File: src/rtl/cycle_run_controller.sv
// Run sequencer for the state generator / cycle checker pair: clear, seed, step and compare
// until a repeat or the step limit. Optional sticky irq output under CYCLE_RUN_IRQ_EN.
module cycle_run_controller #(
    parameter int unsigned SETTLE_CYC = 1,
    parameter int unsigned STEP_W     = 8
) (
    input  logic              clk,
    input  logic              reset,
    input  logic              start,
    input  logic              abort,
    input  logic [STEP_W-1:0] max_steps,
    output logic              gen_load,
    output logic              gen_step,
    output logic              chk_reset,
    output logic              chk_record,
    output logic              chk_compare,
    input  logic              chk_hit,
    output logic              busy,
    output logic              done,
    output logic              cycle_found,
    output logic              timeout,
    output logic [STEP_W-1:0] steps
`ifdef CYCLE_RUN_IRQ_EN
    ,
    input  logic              irq_clr,
    output logic              irq
`endif
);

    localparam int unsigned SET_W = (SETTLE_CYC > 1) ? $clog2(SETTLE_CYC) : 1;

    typedef enum logic [3:0] {
        S_IDLE,
        S_CLR,
        S_REC0,
        S_STEP,
        S_SETTLE,
        S_CMP,
        S_SAMPLE,
        S_REC,
        S_DONE
    } state_t;

    state_t            state;
    logic [STEP_W-1:0] limit;
    logic [SET_W-1:0]  settle_cnt;

    // Sequencer: every strobe is a registered one-cycle pulse tied to the state being entered.
    always_ff @(posedge clk or posedge reset) begin
        if (reset) begin
            state       <= S_IDLE;
            limit       <= '0;
            settle_cnt  <= '0;
            gen_load    <= 1'b0;
            gen_step    <= 1'b0;
            chk_reset   <= 1'b0;
            chk_record  <= 1'b0;
            chk_compare <= 1'b0;
            busy        <= 1'b0;
            done        <= 1'b0;
            cycle_found <= 1'b0;
            timeout     <= 1'b0;
            steps       <= '0;
        end else begin
            gen_load    <= 1'b0;
            gen_step    <= 1'b0;
            chk_reset   <= 1'b0;
            chk_record  <= 1'b0;
            chk_compare <= 1'b0;
            done        <= 1'b0;

            case (state)
                S_IDLE: begin
                    if (start) begin
                        limit       <= max_steps;
                        steps       <= '0;
                        cycle_found <= 1'b0;
                        timeout     <= 1'b0;
                        busy        <= 1'b1;
                        chk_reset   <= 1'b1;
                        gen_load    <= 1'b1;
                        state       <= S_CLR;
                    end
                end
                S_CLR: begin
                    chk_record <= 1'b1;
                    state      <= S_REC0;
                end
                S_REC0: begin
                    if (limit == '0) begin
                        done    <= 1'b1;
                        timeout <= 1'b1;
                        state   <= S_DONE;
                    end else begin
                        gen_step <= 1'b1;
                        steps    <= steps + STEP_W'(1);
                        state    <= S_STEP;
                    end
                end
                S_STEP: begin
                    settle_cnt <= '0;
                    state      <= S_SETTLE;
                end
                S_SETTLE: begin
                    if (settle_cnt == SET_W'(SETTLE_CYC - 1)) begin
                        chk_compare <= 1'b1;
                        state       <= S_CMP;
                    end else begin
                        settle_cnt <= settle_cnt + SET_W'(1);
                    end
                end
                S_CMP: begin
                    state <= S_SAMPLE;
                end
                S_SAMPLE: begin
                    // A repeat takes priority over reaching the limit on the same sample.
                    if (chk_hit) begin
                        done        <= 1'b1;
                        cycle_found <= 1'b1;
                        state       <= S_DONE;
                    end else if (steps == limit) begin
                        done    <= 1'b1;
                        timeout <= 1'b1;
                        state   <= S_DONE;
                    end else begin
                        chk_record <= 1'b1;
                        state      <= S_REC;
                    end
                end
                S_REC: begin
                    gen_step <= 1'b1;
                    steps    <= steps + STEP_W'(1);
                    state    <= S_STEP;
                end
                S_DONE: begin
                    busy  <= 1'b0;
                    state <= S_IDLE;
                end
                default: begin
                    busy  <= 1'b0;
                    state <= S_IDLE;
                end
            endcase

            // Abort cancels whatever the case above scheduled; the partial step count is kept.
            if (abort && (state != S_IDLE)) begin
                state       <= S_IDLE;
                busy        <= 1'b0;
                gen_load    <= 1'b0;
                gen_step    <= 1'b0;
                chk_reset   <= 1'b0;
                chk_record  <= 1'b0;
                chk_compare <= 1'b0;
                done        <= 1'b0;
                steps       <= steps;
                if (state != S_DONE) begin
                    cycle_found <= 1'b0;
                    timeout     <= 1'b0;
                end
            end
        end
    end

`ifdef CYCLE_RUN_IRQ_EN
    // Sticky completion interrupt; a new done takes priority over a same-cycle clear.
    always_ff @(posedge clk or posedge reset) begin
        if (reset) begin
            irq <= 1'b0;
        end else if (done) begin
            irq <= 1'b1;
        end else if (irq_clr) begin
            irq <= 1'b0;
        end
    end
`endif

endmodule
File: config.mk
export PLATFORM = ihp-sg13g2
export DESIGN_NAME = cycle_run_controller
export DESIGN_NICKNAME = d
export VERILOG_FILES = /design/src/rtl/cycle_run_controller.sv
export SDC_FILE = /design/constraint.sdc
export NUM_CORES = 1
export LEC_CHECK = 0
export BUFFER_PORTS_ARGS = -buffer_cell sg13g2_buf_2
export CORE_MARGIN = 17
export CORE_UTILIZATION = 49
export DETAILED_ROUTE_END_ITERATION = 8
export GPL_TIMING_DRIVEN = 0
export PLACE_DENSITY_LB_ADDON = 0.15
export SYNTH_ARGS = -nofsm -noshare
export SYNTH_HDL_FRONTEND = slang
export SYNTH_SLANG_ARGS = --single-unit
File: constraint.sdc
create_clock -name clk -period 1.4 [get_ports clk]
set_clock_uncertainty 0.15 [all_clocks]
set_input_delay 0.28 -clock clk [delete_from_list [all_inputs] [get_ports clk]]
set_output_delay 0.28 -clock clk [all_outputs]
set_load 0.03 [all_outputs]
# Yosys cells after proc, flatten, opt, wreduce, memory -nomap -nowiden
# Cells that the tools add are included.
[totals] ff_bits=29 inputBits=13 out_inout_bits=17 elab_cells=85
[classes] n_bitwise=1 n_reduce_logical=11 n_eq_ne=14 n_mux=45 addsub=2
[ops] cell="$pmux 4 s8" count=1
[ops] cell="$mux 1" count=28
[ops] cell="$mux 4" count=6
[ops] cell="$pmux 8 s3" count=1
[ops] cell="$eq 4x3->1 const B" count=4
[ops] cell="$mux 8" count=2
[ops] cell="$pmux 1 s2" count=6
[ops] cell="$add 8x1->8 const B" count=1
[ops] cell="$eq 4x2->1 const B" count=2
[ops] cell="$eq 8x8->1" count=1
[ops] cell="$logic_not 8->1" count=1
[ops] cell="$reduce_or 7->1" count=1
[ops] cell="$ne 3x3->1 const B" count=2
[ops] cell="$reduce_and 2->1" count=3
[ops] cell="$eq 4x1->1 const B" count=1
[ops] cell="$logic_not 4->1" count=1
[ops] cell="$ne 2x2->1 const B" count=2
[ops] cell="$ne 4x4->1 const B" count=1
[ops] cell="$reduce_and 4->1" count=1
[ops] cell="$reduce_bool 4->1" count=1
[ops] cell="$pmux 1 s3" count=1
[ops] cell="$reduce_bool 3->1" count=1
[ops] cell="$ne 2x1->1 const B" count=1
[ops] cell="$reduce_bool 2->1" count=1
[ops] cell="3 further kinds" count=3

# Longest topological paths before layout
# Gate-level depths: netlist of run 1.
[logic_depth] word_depth=6 depth_mapped=6 ltp_nobuf=5

# Worst setup path before layout of run 1
# OpenSTA, ideal clock, no wires.
[synth_timing] path_type="reg2reg" from="reg state[1]" to="reg steps[4]" n_path_buf=2 path_stages_with_launch=7 required_time_ns=1.128 period_less_slack_ns=1.383 path_slack_ns=0.017 arrival_ns=1.111 setup_ns=0.122 path_cell_list="dfrbpq_1 buf_8 nor4_2 mux2_2 buf_8 nor4_1 mux2_1"
[synth_via] elab_chain_cells=4 word_cells_on_any_way=11 classes_between="eq/ne (4); mux (1); bitwise (1); reduce/logical (5)"
[synth_rtl] item="start, declared" line_no="44" text="state_t state;"
[synth_rtl] item="start signal, assigned" line_no="51" text="state <= S_IDLE;"
[synth_rtl] item="start signal, assigned" line_no="82" text="state <= S_CLR;"
[synth_rtl] item="start signal, assigned" line_no="87" text="state <= S_REC0;"
[synth_rtl] item="parallel branches: the longest is 4 deep, another holds $eq 4x2->1"
[synth_rtl] item="end signal, assigned" line_no="96" text="steps <= steps + STEP_W'(1);"
[synth_rtl] item="end signal, assigned" line_no="132" text="steps <= steps + STEP_W'(1);"
[synth_rtl] item="end signal, assigned" line_no="155" text="steps <= steps;"
[synth_rtl] item="end, declared" line_no="22" text="output logic [STEP_W-1:0] steps"
# Several ways; the timed one is not identified.
# A chain may end at the register's enable or synchronous reset.

# Worst setup path after layout of run 1
[layout_timing] from="reg state[0]" to="reg steps[2]"
# Same word-level chain as after synthesis.

==> flow_metrics.env, run 1 <==
export IMPL_outcome="complete, no violations"
export IMPL_final_nets=224
export IMPL_ios=30
export IMPL_clock_sinks=28
export IMPL_syn_area_mm2=0.00278
export IMPL_synth_area_leaders="dfrbpq_1, mux2_1, nor2_1, xor2_1, nor4_1"
export IMPL_syn_to_final_growth_pct=22.9
export IMPL_end_kind="flop"
export IMPL_crit_required_ns=1.33
export IMPL_p_total_uw=2840
export IMPL_cp_start_kind="flop"
export IMPL_insertion_delay_ns=0.19
export IMPL_whs_path_depth=2
export IMPL_p_leak_uw=0.144
export IMPL_diodes=0
export IMPL_setup_viol=0
export IMPL_critPathMaxStageDelay_ns=0.24
export IMPL_grt_max_degree=9
export IMPL_antenna_found_initial=0
export IMPL_syn_avg_cell_area_um2=18.4
export IMPL_timing_final_ws_setup_ns=0.0212
export IMPL_pre_cts_slack_ns=-0.387
export IMPL_crit_family="multiplexers"
export IMPL_synth_top_cell_area_share_pct=49.3
export IMPL_cts_root_buf="buf_4"
export IMPL_reg2reg_depth=6
export IMPL_ctsHoldBuffers=0
export IMPL_critPathArrivalTime_ns=1.31
export IMPL_hold_ws_ns=0.126
export IMPL_synth_flop_cell="dfrbpq_1"
export IMPL_yosysSeqAreaShare_pct=49.3
export IMPL_grt_pass1_wl_mm=8.23
export IMPL_ff2ff_setup_slack_ns=0.02
export IMPL_ir_drop_v=0.00703
export IMPL_hold_viol_final=0
export IMPL_cts_tree="built"
export IMPL_drt_iter0_drc=110
export IMPL_place_area_mm2=0.00313
export IMPL_yosys_warnings=1
export IMPL_rsz0062_at_grt="true"
export IMPL_slowest_stage="mux2_2"
export IMPL_fill_cells=269
export IMPL_cts_clk_slew_worst_paths_ns=0.05
export IMPL_routed_wl_mm=5.29
export IMPL_drv_fanout=0
export IMPL_drc=0
export IMPL_groute_usage_overall_pct=6.12
export IMPL_start_util_pct=51.7
export IMPL_hold_class="in2reg"
export IMPL_yosys_top_cells_count="dfrbpq_1, nor2_1, mux2_1"
export IMPL_drive_gt1_share_pct=29.7
export IMPL_dr_pass1_iters=4
export IMPL_cp_max_fo=8
export IMPL_p_per_area_mw_per_mm2=831
export IMPL_dp_hpwl_mm=3.99
export IMPL_grt_pass1_vias=1324
export IMPL_ant_nets=0
export IMPL_synth_fp_nets=164
export IMPL_portBuffers=29
export IMPL_cts_path_max_buffers=2
export IMPL_cp_buffers_inverters=2
export IMPL_r2r_start="state[0]$_DFFE_PP0P_"
export IMPL_drv_cap=0
export IMPL_core_area_mm2=0.00538
export IMPL_fin_area_mm2=0.00342
export IMPL_finalCritPeriodShare_pct=98.5
export IMPL_taps=0
export IMPL_die_w_um=109
export IMPL_timing_fmax_mhz=725
export IMPL_die_area_mm2=0.0119
export IMPL_layout_min_cycle_time_ns=1.38
export IMPL_viasPerCell=6.26
export IMPL_wl_per_cell_um=25.3
export IMPL_grt_ovfl_total=0
export IMPL_syn_inst=151
export IMPL_hold_start="max_steps[5]"
export IMPL_synth_seq_cells=28
export IMPL_slew_limit_headroom_pct=89.5
export IMPL_cts_buffers=5
export IMPL_path_cells="buf_8, nor4_2, mux2_2, buf_8, nor4_2, mux2_1"
export IMPL_gp_congestion=0.486
export IMPL_vias=1309
export IMPL_min_delay_worst_endpoint="limit[5]$_DFFE_PP0P_"
export IMPL_die_h_um=109
export IMPL_path_class="reg2reg"
export IMPL_synth_distinct_cells=29
export IMPL_drv_slew=0
export IMPL_synth_most_common_cell="dfrbpq_1"
export IMPL_synth_top_area_cell="dfrbpq_1"
export IMPL_worst_slew_pin_slew_ns=0.262
export IMPL_r2r_end="steps[2]$_DFFE_PP0P_"
export IMPL_htreeDepth=2
export IMPL_num_rows=19
==> power breakdown <==
group | switching, uW | internal, uW | total (uW)
Combinational | 520 | 506 | 1030
Clock | 151 | 132 | 283
Sequential | 139 | 1390 | 1530
==> sequential cells by signal, summed over array words and instances, names as in the netlist <==
name / cells
chk_reset: 1
gen_step: 1
steps: 8
timeout: 1
cycle_found: 1
chk_compare: 1
busy: 1
limit: 8
done: 1
chk_record: 1
state: 4
==> per-layer routing <==
metal / GRT usage (%) / vias to the layer above / wire length (um)
Metal3: 9.03 / 46 / 2240
Metal5: 0 / - / 0
Metal2: 15.6 / 588 / 2690
Metal1: - / 675 / -
Metal4: 0.804 / 0 / 366
==> logic make-up (layout without fill, tap and decap cells) <==
family / after synthesis / in the layout / share of synthesized area [%]
simple gates: 67 / 67 / 24.2
flops: 28 / 28 / 49.3
compound gates: 16 / 16 / 5.87
mux: 16 / 16 / 10.5
buf+inv: 16 / 74 / 5.87
xor+xnor: 8 / 8 / 4.18
==> how the worst max path moves through the flow <==
stage | startpoint | endpoint | slack [ns] | cells after the start
3_5_place_dp | state[1]$_DFFE_PP0P_ | steps[4]$_DFFE_PP0P_ | -0.39 | 8
6_report | state[0]$_DFFE_PP0P_ | steps[2]$_DFFE_PP0P_ | 0.02 | 6
5_1_grt | state[0]$_DFFE_PP0P_ | steps[2]$_DFFE_PP0P_ | -0.04 | 6
3_3_place_gp | state[0]$_DFFE_PP0P_ | steps[7]$_DFFE_PP0P_ | -0.06 | 5
4_1_cts | state[3]$_DFFE_PP0P_ | steps[2]$_DFFE_PP0P_ | 0.006 | 6
2_1_floorplan | state[1]$_DFFE_PP0P_ | steps[4]$_DFFE_PP0P_ | 0.02 | 6
==> final cells by class <==
cell class                 count  area [um2]  area share, %
timing repair buffer          56         582           17.0
clock buffer                   5        72.6           2.12
inverter                      10        56.2           1.65
multi-input combinational    107        1290           37.8
sequential                    28        1380           40.3
buffer                         3        36.3           1.06
==> metrics by stage <==
step / utilization (%) / TNS [ns] / std cells
finish: 63.5 / 0 / 209
global route: 63.5 / -0.103 / 209
CTS: 61.8 / 0 / 202
detailed placement: 58.2 / -3.77 / 192
global placement: 56.6 / -0.179 / 180
floorplan: - / 0 / 151
==> cells in the final DEF, fill, tap and decap left out, types with 2 or more instances in the layout <==
cell type	Yosys	final
a21oi_1	8	8
a221oi_1	3	3
and2_1	9	9
and3_1	2	2
buf_1	1	18
buf_2	0	32
buf_4	2	9
buf_8	3	4
dfrbpq_1	28	25
dfrbpq_2	0	3
inv_1	9	9
mux2_1	15	15
nand2_1	4	4
nand2b_1	2	2
nand3_1	3	3
nand4_1	2	2
nor2_1	16	16
nor2b_1	3	2
nor3_1	8	8
nor4_1	8	4
nor4_2	4	8
o21ai_1	4	4
or4_1	2	2
xor2_1	8	8
==> timing repair <==
| item | CTS | global route |
|---|---|---|
| endpoints found under the setup margin | 21 | 15 |
| pin swaps | 6 | 5 |
| resized for setup | 22 | 5 |
| setup buffers | 8 | 7 |
Power figures use the tool's default switching activity.
==> run 2, diff against run 1 <==
CORE_UTILIZATION = 50   (was 49)
SETUP_SLACK_MARGIN = 0.15   (was unset)
==> run 2 against run 1 <==
  * The run now ends with negative setup slack unresolved
  * Critical path depth grew 2
  * Fmax fell by 6.6%
  * Worst setup slack worse by 0.097 ns
  * Largest power group unchanged
==> flow_metrics.env, run 2 (synthesis results as in run 1) <==
export IMPL_postLayoutCoreUtil_pct=72.7
export IMPL_timing_fmax_mhz=678
export IMPL_rsz0062_at_grt="true"
export IMPL_largestRegisters="limit: 8 flops, steps: 8 flops, state: 4 flops"
export IMPL_taps=0
export IMPL_r2r_end="steps[2]$_DFFE_PP0P_"
export IMPL_reg2reg_depth=8
export IMPL_core_area_mm2=0.00531
export IMPL_diodes=0
export IMPL_clock_sinks=28
export IMPL_place_area_mm2=0.00318
export IMPL_path_class="reg2reg"
export IMPL_viasPerCell=6.45
export IMPL_endpoint="steps[2]$_DFFE_PP0P_"
export IMPL_grt_ovfl_total=0
export IMPL_die_w_um=109
export IMPL_drt_iter0_drc=79
export IMPL_slew_limit_headroom_pct=90.5
export IMPL_cp_start_kind="flop"
export IMPL_die_h_um=109
export IMPL_setup_viol=7
export IMPL_fin_area_mm2=0.00386
export IMPL_worst_slew_pin_slew_ns=0.239
export IMPL_multi_input_area_mm2=0.00136
export IMPL_hold_start="max_steps[0]"
export IMPL_fill_cells=222
export IMPL_grt_use_metal4_pct=1.14
export IMPL_finalSetupTns_ns=-0.317
export IMPL_grtUsagemetal3_pct=10.4
export IMPL_dp_cells=192
export IMPL_final_nets=237
export IMPL_dp_hpwl_mm=3.90
export IMPL_drv_slew=0
export IMPL_cts_path_max_buffers=2
export IMPL_num_rows=19
export IMPL_grt_pass1_wl_mm=9.06
export IMPL_grtUsagemetal2_pct=17.3
export IMPL_failed_checks="negative setup slack"
export IMPL_drv_cap=0
export IMPL_ir_drop_v=0.0107
export IMPL_end_kind="flop"
export IMPL_cts_root_buf="buf_4"
export IMPL_layout_min_cycle_time_ns=1.48
export IMPL_gp_congestion=0.474
export IMPL_ios=30
export IMPL_grt_pass1_vias=1361
export IMPL_outcome="complete, but fails checks"
export IMPL_ant_nets=0
export IMPL_ff2ff_setup_slack_ns=-0.08
export IMPL_dr_pass1_iters=4
export IMPL_p_leak_uw=0.127
export IMPL_regArea_mm2=0.00138
export IMPL_timing_final_ws_setup_ns=-0.0758
export IMPL_groute_usage_overall_pct=6.93
export IMPL_drc=0
export IMPL_hold_viol_final=0
export IMPL_wl_per_cell_um=27.1
export IMPL_layout_common_cells="buf_2, dfrbpq_1, buf_1"
export IMPL_portBuffers=29
export IMPL_final_cells=222
export IMPL_p_per_area_mw_per_mm2=829
export IMPL_finalCritPeriodShare_pct=105
export IMPL_vias=1431
export IMPL_cts_tree="built"
export IMPL_start_util_pct=52.4
export IMPL_htreeDepth=2
export IMPL_crit_start="state[3]$_DFFE_PP0P_"
export IMPL_drv_fanout=0
export IMPL_antenna_found_initial=0
export IMPL_insertion_delay_ns=0.19
export IMPL_grt_max_degree=9
export IMPL_cts_buffers=5
export IMPL_cp_max_fo=3
export IMPL_hold_class="in2reg"
export IMPL_crit_required_ns=1.33
export IMPL_drive_gt1_share_pct=38.3
export IMPL_routed_wl_mm=6.01
export IMPL_syn_to_final_growth_pct=38.8
export IMPL_grt_busiest_layer="Metal2"
export IMPL_die_area_mm2=0.0118
export IMPL_final_common_cell="buf_2"
export IMPL_r2r_start="state[3]$_DFFE_PP0P_"
export IMPL_cts_clk_slew_worst_paths_ns=0.05
export IMPL_critPathArrivalTime_ns=1.41
run 2: changes by cell type in the layout (fill, tap and decap cells not counted), moves of 2 or more:
cell / previous run / this run
buf_8: 4 / 13
a21oi_1: 8 / 4
a21oi_2: 0 / 4
buf_16: 1 / 5
buf_2: 32 / 35
buf_4: 9 / 6
nor2_1: 16 / 14
nor2_2: 0 / 2
nor4_1: 4 / 2
nor4_2: 8 / 10
run 2: what timing repair did:
action                     4_1_cts  5_1_grt
hold buffers                     0        0
setup endpoints to repair       24       26
resized for setup               22       34
hold endpoints to repair         0        0
pin swaps                        8       13
setup buffers                   15       10
run 2: area by class of cell:
cell class,instances,area share (%)
plain buffers,6,3.24
multi-input cells,107,35.1
inverters,10,1.55
repair buffers,66,22.6
clock buffers,5,1.88
flip-flops and latches,28,35.6
run 2: critical path: stages, from the launching register on:
cell and delay (ns):
dfrbpq_1 0.19, buf_8 0.08, buf_16 0.07, nor4_2 0.16
mux2_2 0.22, buf_8 0.08, buf_2 0.08, nor4_2 0.14
mux2_1 0.18
run 2: worst min-delay path by stage:
stage | cells past startpoint | end
2_1_floorplan | 2 | busy$_DFFE_PP0P_
4_1_cts | 2 | limit[2]$_DFFE_PP0P_
6_report | 2 | limit[0]$_DFFE_PP0P_
3_3_place_gp | 2 | cycle_found$_DFF_PP0_
5_1_grt | 2 | limit[0]$_DFFE_PP0P_
3_5_place_dp | 2 | cycle_found$_DFF_PP0_
run 2: stage by stage:
| stage | worst slack (ns) | power (uW) | hold slack [ns] |
|---|---|---|---|
| 2_1_floorplan | 0.0957 | 2190 | 0.170 |
| 3_3_place_gp | 0.0396 | 2370 | 0.123 |
| 3_5_place_dp | -0.307 | 2430 | 0.129 |
| 4_1_cts | -0.0820 | 2950 | 0.113 |
| 5_1_grt | -0.129 | 3350 | 0.102 |
| 6_report | -0.0758 | 3200 | 0.121 |
run 2: layer usage:
metal   wire length (um)  vias up
Metal5                 0        -
Metal4               719        0
Metal3              2490       76
Metal2              2800      654
Metal1                 -      701
run 2: power breakdown:
| part | internal (uW) | switching [uW] | total [uW] |
|---|---|---|---|
| Combinational | 758 | 629 | 1390 |
| Sequential | 1390 | 137 | 1530 |
| Clock | 132 | 153 | 285 |
